[src/rtl/trans_pkg.sv]
// Shared definitions for the transaction path: word geometry, field offsets
// and the packed transaction layout.
package trans_pkg;

  localparam int TRANS_W         = 128;
  localparam int BYTES_PER_TRANS = 16;
  localparam int BIT_BLOCK_START = 9;

  localparam int SENDER_MSB   = 127;
  localparam int SENDER_LSB   = 80;
  localparam int RECEIVER_MSB = 79;
  localparam int RECEIVER_LSB = 32;
  localparam int AMOUNT_MSB   = 31;
  localparam int AMOUNT_LSB   = 10;

  // flags[9] carries the block-start marker; the rest are unused here.
  typedef struct packed {
    logic [SENDER_MSB-SENDER_LSB:0]     sender;
    logic [RECEIVER_MSB-RECEIVER_LSB:0] receiver;
    logic [AMOUNT_MSB-AMOUNT_LSB:0]     amount;
    logic [AMOUNT_LSB-1:0]              flags;
  } trans_t;

endpackage

[src/rtl/trans_assembler_sync_fifo.sv]
// Synchronous FIFO with first-word-fall-through read and an occupancy count.
// A push while full or a pop while empty is ignored.
module sync_fifo #(
  parameter int WIDTH = 128,
  parameter int DEPTH = 8
) (
  input  logic                     clk,
  input  logic                     rst,
  input  logic                     push,
  input  logic [WIDTH-1:0]         wdata,
  input  logic                     pop,
  output logic [WIDTH-1:0]         rdata,
  output logic [$clog2(DEPTH):0]   level,
  output logic                     full,
  output logic                     empty
);

  localparam int AW = $clog2(DEPTH);
  localparam int LW = AW + 1;

  logic [WIDTH-1:0] mem [DEPTH];
  logic [AW-1:0]    wr_ptr;
  logic [AW-1:0]    rd_ptr;
  logic             do_push;
  logic             do_pop;

  assign full    = (level == LW'(DEPTH));
  assign empty   = (level == '0);
  assign do_push = push && !full;
  assign do_pop  = pop && !empty;
  assign rdata   = mem[rd_ptr];

  // Storage needs no reset; contents are only visible while level is nonzero.
  always_ff @(posedge clk) begin
    if (do_push) mem[wr_ptr] <= wdata;
  end

  // DEPTH is a power of two, so pointers wrap by natural overflow.
  always_ff @(posedge clk or posedge rst) begin
    if (rst) begin
      wr_ptr <= '0;
      rd_ptr <= '0;
      level  <= '0;
    end else begin
      if (do_push) wr_ptr <= wr_ptr + AW'(1);
      if (do_pop)  rd_ptr <= rd_ptr + AW'(1);
      case ({do_push, do_pop})
        2'b10:   level <= level + LW'(1);
        2'b01:   level <= level - LW'(1);
        default: level <= level;
      endcase
    end
  end

endmodule

[src/rtl/trans_assembler.sv]
// Frames an MSB-first byte stream into 128-bit transactions, stamps the
// block-start flag, counts discarded partial frames and queues finished words.
module trans_assembler #(
  parameter int DEPTH           = 8,
  parameter int BIT_BLOCK_START = trans_pkg::BIT_BLOCK_START
) (
  input  logic                   clk,
  input  logic                   rst,
  input  logic [7:0]             byte_i,
  input  logic                   byte_valid_i,
  input  logic                   byte_sof_i,
  output logic                   byte_ready_o,
  input  logic                   block_start_i,
  output logic [127:0]           data_o,
  output logic                   valid_o,
  input  logic                   ack_i,
  output logic [$clog2(DEPTH):0] level_o,
  output logic [15:0]            drop_cnt_o
);

  import trans_pkg::*;

  localparam logic [3:0] LAST_BYTE = 4'(BYTES_PER_TRANS - 1);

  logic [3:0]           byte_cnt;
  logic [TRANS_W-9:0]   sh;
  logic                 pending_blk;
  logic                 accept;
  logic                 push;
  logic                 full;
  logic                 empty;
  logic [TRANS_W-1:0]   push_word;

  assign byte_ready_o = !full;
  assign valid_o      = !empty;
  assign accept       = byte_valid_i && byte_ready_o;
  // A sof on the 16th slot restarts the frame instead of completing it.
  assign push         = accept && !byte_sof_i && (byte_cnt == LAST_BYTE);

  always_comb begin
    push_word = {sh, byte_i};
    push_word[BIT_BLOCK_START] = push_word[BIT_BLOCK_START] | pending_blk | block_start_i;
  end

  always_ff @(posedge clk or posedge rst) begin
    if (rst) begin
      byte_cnt    <= '0;
      sh          <= '0;
      pending_blk <= 1'b0;
      drop_cnt_o  <= '0;
    end else begin
      if (push)               pending_blk <= 1'b0;
      else if (block_start_i) pending_blk <= 1'b1;

      if (accept) begin
        if (byte_sof_i) begin
          if (byte_cnt != '0 && drop_cnt_o != 16'hFFFF) drop_cnt_o <= drop_cnt_o + 16'd1;
          sh       <= {sh[TRANS_W-17:0], byte_i};
          byte_cnt <= 4'd1;
        end else if (byte_cnt == LAST_BYTE) begin
          byte_cnt <= '0;
        end else if (byte_cnt != '0) begin
          sh       <= {sh[TRANS_W-17:0], byte_i};
          byte_cnt <= byte_cnt + 4'd1;
        end
      end
    end
  end

  sync_fifo #(
    .WIDTH (TRANS_W),
    .DEPTH (DEPTH)
  ) u_fifo (
    .clk   (clk),
    .rst   (rst),
    .push  (push),
    .wdata (push_word),
    .pop   (ack_i),
    .rdata (data_o),
    .level (level_o),
    .full  (full),
    .empty (empty)
  );

endmodule

[config.mk]
export PLATFORM = asap7
export DESIGN_NAME = trans_assembler
export DESIGN_NICKNAME = d
export VERILOG_FILES = /design/src/rtl/trans_pkg.sv /design/src/rtl/trans_assembler_sync_fifo.sv /design/src/rtl/trans_assembler.sv
export SDC_FILE = /design/constraint.sdc
export NUM_CORES = 1
export LEC_CHECK = 0
export BUFFER_PORTS_ARGS = -buffer_cell BUFx2_ASAP7_75t_R
export CORE_UTILIZATION = 40
export CORNER = TC
export CTS_CLUSTER_DIAMETER = 8
export DETAILED_ROUTE_END_ITERATION = 10
export PLACE_DENSITY_LB_ADDON = 0.12
export SLEW_MARGIN = 10
export SYNTH_ARGS = -nofsm -noshare
export SYNTH_HDL_FRONTEND = slang
export SYNTH_SLANG_ARGS = --single-unit
[constraint.sdc]
# times in ps, capacitances in fF
create_clock -name clk -period 410 [get_ports clk]
set_input_delay 0 -clock clk [delete_from_list [all_inputs] [get_ports clk]]
set_output_delay 0 -clock clk [all_outputs]
set_load 2 [all_outputs]
Word level (Yosys, flattened, before mapping):

Memories as Yosys holds them, arrays and structs flattened.
Index checks and enable logic that the tools add are counted.

* flip-flop bits (word level): 151
* RAM bits: 1024
* input bits: 14
* word-level logic and storage cells: 51
* memories: 1

* add/subtract/negate cells: 6
* equal/unequal tests: 6
* mux-type cells: 11
* bitwise gates (word level): 2
* reductions and logical operators: 18

Memories
* u_fifo.mem: words 8, width 128, read ports 1, clocked after memory_dff 0, write ports 1, RTL line trans_assembler_sync_fifo.sv:21 `logic [WIDTH-1:0] mem [DEPTH];`

Operators by type and width (number)
* $mux 120: 3
* $add 16x1->16 const B: 1
* $ne 16x16->1 const B: 1
* $mux 4: 3
* $add 4x1->4 const B: 2
* $eq 4x4->1 const B: 2
* $pmux 4 s2: 1
* $add 3x1->3 const B: 2
* $logic_and 1x1->1: 6
* $reduce_and 3->1: 2
* $reduce_bool 2->1: 3
* $logic_not 4->1: 1
* $mux 1: 4
* $reduce_bool 4->1: 1
* $sub 4x1->4 const B: 1
* $logic_not 1->1: 3
* $reduce_bool 3->1: 1
* $eq 2x1->1 const B: 1
* $eq 2x2->1 const B: 1
* $ne 2x2->1 const B: 1
* $or 1x1->1: 2
* $reduce_and 2->1: 1

Longest topological paths before layout:

Gate-level depths: netlist of run 1.

* depth after elaboration: 8
* gate-level depth with buffers: 11
* gate-level depth less buffers: 8

By module:

From an unflattened synthesis of run 1, not the netlist that was laid out.

* cells, all modules: 6092
* area total of the unflattened synthesis: 818.813 um^2

By module, submodules not included
* sync_fifo: instances 1, cells each 5465, area each 726.157 um^2, seq. area each 302.389 um^2
* trans_assembler: instances 1, cells each 627, area each 92.656 um^2, seq. area each 53.450 um^2

Worst setup path before layout of run 1:

No wires, ideal clock.

* kind: flip-flop to flip-flop
* from: register byte_cnt[1]
* to: register u_fifo.level[2]
* setup time: 18.9 ps
* data arrival time: 357.8 ps
* data required time: 391.1 ps
* path slack: 33.2 ps
* cell stages (with the launch flop): 11
* buffers on the path: 2
* period minus slack after synthesis: 376.8 ps
* path through: DFFASRHQNx1 -> OR5x1 -> AOI211x1 -> BUFx6f -> BUFx2 -> NOR2x1 -> FAx1 -> INVx1 -> AND3x1 -> AO21x1 -> XNOR2x2

* word-level cells in the longest chain between the ends: 5

Ends and longest elaborated chain
* start: declaration: RTL line trans_assembler.sv:25 `logic [3:0] byte_cnt;`
* start signal: assignment: RTL line trans_assembler.sv:64 `byte_cnt <= byte_cnt + 4'd1;`
* $eq 4x4->1 *: RTL line trans_assembler.sv:38 `assign push = accept && !byte_sof_i && (byte_cnt == LAST_BYTE);`
* $logic_and 1x1->1 *: RTL line trans_assembler.sv:38
* $logic_and 1x1->1 *: RTL line trans_assembler_sync_fifo.sv:29 `assign do_push = push && !full;`
* $eq 2x1->1 or $eq 2x2->1 (tied branches): RTL line trans_assembler_sync_fifo.sv:47 `case ({do_push, do_pop})`
* $pmux 4 s2 or $reduce_bool 2->1 (tied branches)
* end signal: assignment: RTL line trans_assembler_sync_fifo.sv:48 `2'b10: level <= level + LW'(1);`
* end signal: assignment: RTL line trans_assembler_sync_fifo.sv:49 `2'b01: level <= level - LW'(1);`
* end signal: assignment: RTL line trans_assembler_sync_fifo.sv:50 `default: level <= level;`
* end: declaration: RTL line trans_assembler_sync_fifo.sv:13 `output logic [$clog2(DEPTH):0] level,`

Every way passes the cells marked *; elsewhere a longest branch is shown, timed or not.
A chain may end at the register's enable or synchronous reset.

Worst setup path after layout of run 1:

* from: register byte_cnt[2]
* to: memory u_fifo.mem[1][60]

* word-level cells in the longest chain between the ends: 5

Ends and longest elaborated chain
* $eq 4x4->1: RTL line trans_assembler.sv:38
* $logic_and 1x1->1: RTL line trans_assembler.sv:38
* $logic_and 1x1->1: RTL line trans_assembler_sync_fifo.sv:29
* $mux 1: RTL line trans_assembler_sync_fifo.sv:35 `if (do_push) mem[wr_ptr] <= wdata;`
* $mux 1 (not written as such): RTL line trans_assembler_sync_fifo.sv:35
* end: declaration: RTL line trans_assembler_sync_fifo.sv:21

No other way between the ends.

==> run metrics, run 1 <==
HP Class=in -> reg; final instance area=921 um2; GR Overflow Total=0; Layout area overhead=13.1%; Compound-Gate Fraction of Synth Area=26.6%; crit-path cells=OR5x1 -> AO211x2 -> BUFx6f -> OR4x2 -> BUFx24 -> AND2x2 -> AOI21x1; top cell type's share of synthesized area=36.7%; XOR/XNOR Fraction of Synth Area=0.394%; Peak Freq=2440 MHz; Crit-path slowest cell=DFFASRHQNx1; Leak=940 nW; worst slack, placed=8.56 ps; routability cong.=0.538; Yosys reg bits=1175; pwr dens=16500 mW/mm2; Synth area leaders=DFFHQNx1, AOI21x1, AND2x2, DFFASRHQNx1, NAND2x1; largest family of logic cells by synthesized area=compound AO/OA/AOI/OAI gates; peak supply drop=6.68 mV; die footprint=0.00222 mm2; largest net degree at the start of global routing=99; pins over their slew limit=0; switching share of power=34.0%; CP Capture Type=flip-flop; vias in the first global route=47600; DRT Pass-1 Iters=4; Syn. warnings=1; Clock power frac=31.5%; unrepaired setup endpoints after global routing=yes; Die Y-Extent=47.1 um; gr usage total=11.1%; cell count after synthesis=6012; Routed WL per cell=3.21 um; status=completed; first-pass GRT wire length=30200 um; Detail Placement HPWL=11100 um; drc violations=0; Net Sw Power=0.00516 W; max-cap violations=0; hold path cells=7; Slowest Stage Delay on Critical Path=67 ps; Starting Density=40.3%; Final ANT Viol Nets=0; dpl cell area=814 um2; Reg power frac=30.5%; Fin Setup TNS=0 ps; simple-gate share of the synthesized area=20.1%; Seq/Total Area, Yosys=43.7%; final setup fails=0; Int Pwr=0.0100 W; vias after detailed routing=54400; core area=0.00202 mm2; clk buf depth=3; Critical Path RT=490 ps; Clk pin slew, worst setup/hold paths=19 ps; type of origin of the critical path=flip-flop; Final Cycle Share=99.9%; Period minus WS final=409 ps; Rows=166; R2R cell count=7; maximum fanout along the worst path=62; clk sinks=1175; Vias/cell=8.11; IO Pins=164; Synth cell types=33; count of port buffers added during placement=163; Setup Skew=16.5 ps; Avg Cell Area, Syn=0.135 um2; layout net count=6209; Clock Latency Late Sink=110 ps; Crit. path cell count=7; WL final=21600 um; Die Wd=47.1 um; Slew HR=23.1%; crit-path leading delay family=simple AND/OR/NAND/NOR gates; Least-Margin Pin Slew=246 ps; Final Hold Fails=0; CP Buf/Inv Count=2; CTS tree=done; cell taking the most area after synthesis=DFFHQNx1; adder-cell share of the synthesized area=0.0251%; synthesized area=814 um2; Root Buffer=BUFx16f; Iter 0 DRT Violations=667; kind of critical path=reg -> reg; share of cells above drive strength 1=38.6%; power share of the combinational group=38.1%; worst hold slack=16.7 ps; Design Power=0.0152 W; final setup margin=0.541 ps; Inserted Clock Buffers=110; Antenna Cells=0; depth of the CTS H-tree=3; crit path DAT=490 ps
## repair_timing
item | in CTS | in global routing
hold buffers | 88 | 0
gates cloned | 34 | 32
pin swaps | 56 | 30
endpoints found under the setup margin | 133 | 201
setup buffers | 15 | 27
endpoints found under the hold margin | 220 | 0
## layer usage
layer	GRT usage, %	wire length (um)	up-vias
M5	1.34	271	0
M4	1.77	1640	263
M7	0	0	-
M6	0	0	0
M1	-	-	20000
M3	22.0	10200	2617
M2	28.8	9490	31600
## final timing paths
kind / from / end / slack [ps]
min: byte_i[2] / sh[2] / 17
max in group asynchronous: rst / sh[91] / 287
max: byte_cnt[2] / u_fifo.mem[1][60] / 0.5
min reg2reg: u_fifo.mem[6][28] / u_fifo.mem[6][28] / 52
max reg2reg: byte_cnt[2] / u_fifo.mem[1][60] / 0.5
min in group asynchronous: rst / sh[8] / 25
## cells in the mapped netlist
library cell,n
NAND2x1,566
AO211x2,1
TIEHIx1,1
AND2x2,831
OA21x2,314
BUFx12f,46
NAND3x1,3
BUFx3,41
OR5x1,5
NOR2x1,34
INVx1,426
AND3x2,3
AND4x1,2
BUFx2,462
AND2x4,6
DFFASRHQNx1,151
DFFHQNx1,1024
AOI211x1,1
AOI21x1,945
OR4x2,7
AND3x1,126
OR2x2,123
AND4x2,1
INVx2,1
BUFx6f,42
AO21x1,165
OR3x1,140
OAI21x1,126
OA211x2,385
XNOR2x2,20
BUFx4f,6
OR4x1,7
FAx1,1
## cells in the final DEF, fill, tap and decap left out, drive strengths merged
master,instances
DFFHQN,1024
AOI21,945
AND2,837
BUF,647
NAND2,566
INV,473
OA211,385
OA21,314
AO21,165
DFFASRHQN,151
TIEHI,151
OR3,140
AND3,129
OAI21,126
OR2,123
NOR2,34
CKINVDC,33
XNOR2,20
OR4,14
OR5,5
NAND3,3
AND4,3
AOI211,1
AO211,1
FA,1
## metrics by stage
stage               util [%]  std cells
global route            45.6       6707
global placement        40.3       6304
detailed placement      40.3       6304
CTS                     44.9       6649
floorplan                  -       6162
finish                  45.6       6707
## cells by family after synthesis
group / count (synthesis)
flip-flops: 1175
XOR/XNOR: 20
buffers and inverters: 1024
AO/OA/AOI/OAI: 1937
adder cells (fa/ha/maj): 1
AND/OR/NAND/NOR: 1854
other: 1
## sequential cells by signal (all words and copies together) (netlist names)
| signal | count |
|---|---|
| drop_cnt_o | 16 |
| u_fifo.level | 4 |
| sh | 120 |
| u_fifo.wr_ptr | 3 |
| byte_cnt | 4 |
| u_fifo.rd_ptr | 3 |
| u_fifo.mem | 1024 |
| pending_blk | 1 |
## area by class of cell
| type | count | area (um2) |
|---|---|---|
| fillers | 9728 | 1100 |
| multi-input cells | 3812 | 384 |
| tie cells | 151 | 6.60 |
| clock inverters | 78 | 16.2 |
| repair inverters | 1 | 0.0583 |
| flip-flops and latches | 1175 | 356 |
| repair buffers | 516 | 73.6 |
| well taps | 416 | 12.1 |
| clock buffers | 131 | 52.9 |
| inverters | 427 | 19.0 |
## worst min-delay path: cells and delay by family
family,cells,cell delay [ps]
buffers and inverters,6,113
AOI/OAI and AO/OA,1,28
## power by group through the flow
stage | registers (W) | logic (W) | clock network [W]
6_report | 0.00462 | 0.00578 | 0.00477
3_3_place_gp | 0.00473 | 0.00463 | 0
2_1_floorplan | 0.00414 | 0.00419 | 0
4_1_cts | 0.00463 | 0.00528 | 0.00481
3_5_place_dp | 0.00473 | 0.00463 | 0
5_1_grt | 0.00466 | 0.00602 | 0.00492
Note: power is estimated with default switching activity, not from simulation.
==> run 2: changes to the inputs <==
==> constraint.sdc (replaced) <==
# times in ps, capacitances in fF
create_clock -name clk -period 410 [get_ports clk]
set_input_delay 82 -clock clk [delete_from_list [all_inputs] [get_ports clk]]
set_output_delay 82 -clock clk [all_outputs]
set_load 2 [all_outputs]
==> run metrics, run 2 (synthesized netlist as in run 1, its figures left out) <==
max reg flops=1024 (unchanged); worst r2r src=u_fifo.level[0]; share of cells above drive strength 1=39.0% (+0.36 points); pwr dens=16300 mW/mm2 (-1.3%); Hold Path Sink=byte_cnt[2]; IO Pins=164 (unchanged); dpl cells=6397 (+1.5%); power share of the combinational group=38.0% (about the same); clk buf depth=3 (unchanged); Root Buffer=BUFx16f; Layout area overhead=13.1% (unchanged); Final Hold Fails=0 (unchanged); crit-path cells=BUFx24 -> OA21x2 -> BUFx6f; Setup Skew=15.3 ps (-1.16 ps); DRT Pass-1 Iters=5 (+1); Leak=946 nW (+0.62%); Routed WL per cell=3.14 um (-2.3%); routability cong.=0.545 (+1.4%); Fin Setup TNS=-9693 ps (-9693 ps); Final ANT Viol Nets=0 (unchanged); status=finished, violations left; Critical Path RT=328 ps (-162 ps); max-cap violations=0 (unchanged); Vias/cell=8.07 (-0.49%); Hold Startpoint=byte_valid_i; most frequent cells in the layout=DFFHQNx1, AOI21x1, AND2x2, NAND2x1, INVx1; first-pass GRT wire length=29800 um (-1.3%); maximum fanout along the worst path=128 (+110%); final setup fails=128 (+128); Least-Margin Pin Slew=371 ps (+125 ps); kind of critical path=reg -> out; switching share of power=34.2% (+0.25 points); Peak Freq=1900 MHz (-22%); type of origin of the critical path=flip-flop; drc violations=0 (unchanged); vias in the first global route=47100 (-1.0%); Starting Density=40.3% (unchanged); Iter 0 DRT Violations=938 (+41%); fillers=9787 (+0.61%); Rows=166 (unchanged); pins over their slew limit=27 (+27); Clock Latency Late Sink=108 ps (-2 ps); vias after detailed routing=54000 (-0.79%); CP Capture Type=output pin; Antenna Cells=0 (unchanged); Detail Placement HPWL=12200 um (+9.4%); Die Y-Extent=47.1 um (unchanged); final non-filler cell total=6687 (-0.30%); Final Cycle Share=128% (+28 points); Reg2Reg Setup Slack=21 ps (+20 ps); Reg power frac=31.0% (+0.5 points); FF-to-FF End=u_fifo.mem[7][95]; Slowest Stage Delay on Critical Path=79 ps (+12 ps); core area=0.00202 mm2 (unchanged); HP Class=in -> reg; largest net degree at the start of global routing=129 (+30%); unrepaired setup endpoints after global routing=yes; die footprint=0.00222 mm2 (unchanged); GR Overflow Total=0 (unchanged); R2R cell count=8 (+1); Largest Register=u_fifo.mem; final setup margin=-116 ps (-117 ps); most common cell after layout, fill and taps aside=DFFHQNx1; depth of the CTS H-tree=3 (unchanged); WL final=21000 um (-2.6%); crit path DAT=444 ps (-45 ps); Crit-path slowest cell=DFFASRHQNx1; Period minus WS final=526 ps (+117 ps); peak supply drop=7.02 mV (+5.1%); Die Wd=47.1 um (unchanged); biggest regs=u_fifo.mem (1024), sh (120), drop_cnt_o (16); Slew HR=-16.0% (-39 points); gr usage total=10.9% (-0.19 points); hold path cells=3 (-4); count of port buffers added during placement=163 (unchanged); failing checks=slew limit, setup timing; Clk pin slew, worst setup/hold paths=14 ps (-5 ps); clk sinks=1175 (unchanged); Inserted Clock Buffers=108 (-1.8%); Clock power frac=31.0% (-0.5 points); Int Pwr=0.00984 W (-1.7%); CTS tree=done; layout net count=6192 (-0.27%); Net Sw Power=0.00512 W (-0.61%)
-- run 2: changes by cell type in the layout (fill, tap and decap cells not counted), moves of 6 or more --
cell | before | now
BUFx3 | 112 | 126
BUFx2 | 161 | 89
BUFx12f | 46 | 66
AND2x2 | 822 | 831
BUFx8 | 11 | 5
BUFx24 | 129 | 116
AND2x4 | 15 | 6
BUFx16f | 35 | 19
CKINVDCx6p67 | 5 | 12
NAND2x2 | 6 | 42
BUFx6f | 119 | 180
NAND2x1 | 560 | 524
-- run 2: through the flow --
| step | util, % | total power (W) | hold slack [ps] | area, um2 | setup WS, ps |
|---|---|---|---|---|---|
| final | 45.6 | 0.0150 | 21.9 | 921 | -116 |
| after floorplan | - | 0.00833 | 50.7 | 821 | 28.1 |
| after global routing | 45.6 | 0.0154 | 12.4 | 921 | -123 |
| after CTS | 45.0 | 0.0146 | 0.831 | 909 | -82.9 |
| after detailed placement | 40.8 | 0.00944 | 52.3 | 824 | 11.1 |
| after global placement | 40.8 | 0.00944 | 51.8 | 824 | 10.8 |
-- run 2: worst max path at each step --
| stage | cells after the start | slack, ps | from | end |
|---|---|---|---|---|
| floorplan | 10 | 28 | byte_sof_i | u_fifo.level[2] |
| global placement | 7 | 11 | byte_sof_i | u_fifo.mem[1][37] |
| detailed placement | 7 | 11 | byte_sof_i | u_fifo.mem[1][36] |
| CTS | 8 | -83 | u_fifo.rd_ptr[0] | data_o[111] |
| global route | 3 | -123 | u_fifo.rd_ptr[2] | data_o[94] |
| finish | 3 | -116 | u_fifo.rd_ptr[2] | data_o[94] |
-- run 2: layer usage --
metal	up-vias	routed length, um	global-route usage [%]	part of all wire [%]
M3	2360	10100	22.1	48
M2	31400	9220	27.9	44
M1	19900	-	-	-
M5	0	277	1.37	1.3
M6	0	0	0	0
M7	-	0	0	0
M4	291	1380	1.56	6.6
-- run 2: critical path: cells and delay by family, from the launching register on --
family	cells	cell delay, ps
AOI/OAI and AO/OA	1	70
buffers and inverters	2	69
DFF	1	79
-- run 2: power by group through the flow --
stage	combinational (W)	clock [W]	sequential [W]
floorplan	0.00419	0	0.00414
global placement	0.00469	0	0.00475
detailed placement	0.00469	0	0.00475
CTS	0.00528	0.00467	0.00465
global route	0.00592	0.00479	0.00468
finish	0.00568	0.00464	0.00464
-- run 2: cell type report --
class | count | area (um2) | share of cell area, %
Sequential cell | 1175 | 356 | 38.6
Inverter | 427 | 19.0 | 2.07
Timing Repair Buffer | 502 | 72.9 | 7.92
Tie cell | 151 | 6.60 | 0.717
Clock buffer | 131 | 51.2 | 5.56
Tap cell | 416 | 12.1 | 1.32
Multi-Input combinational cell | 3812 | 386 | 41.9
Clock inverter | 73 | 17.2 | 1.87
-- run 2: repair_timing --
action	CTS	global route
pin swaps	52	74
cloned	30	22
endpoints found under the hold margin	63	0
setup endpoints to repair	128	128
gates resized for setup	238	182
setup buffers	14	10
hold buffers	11	0
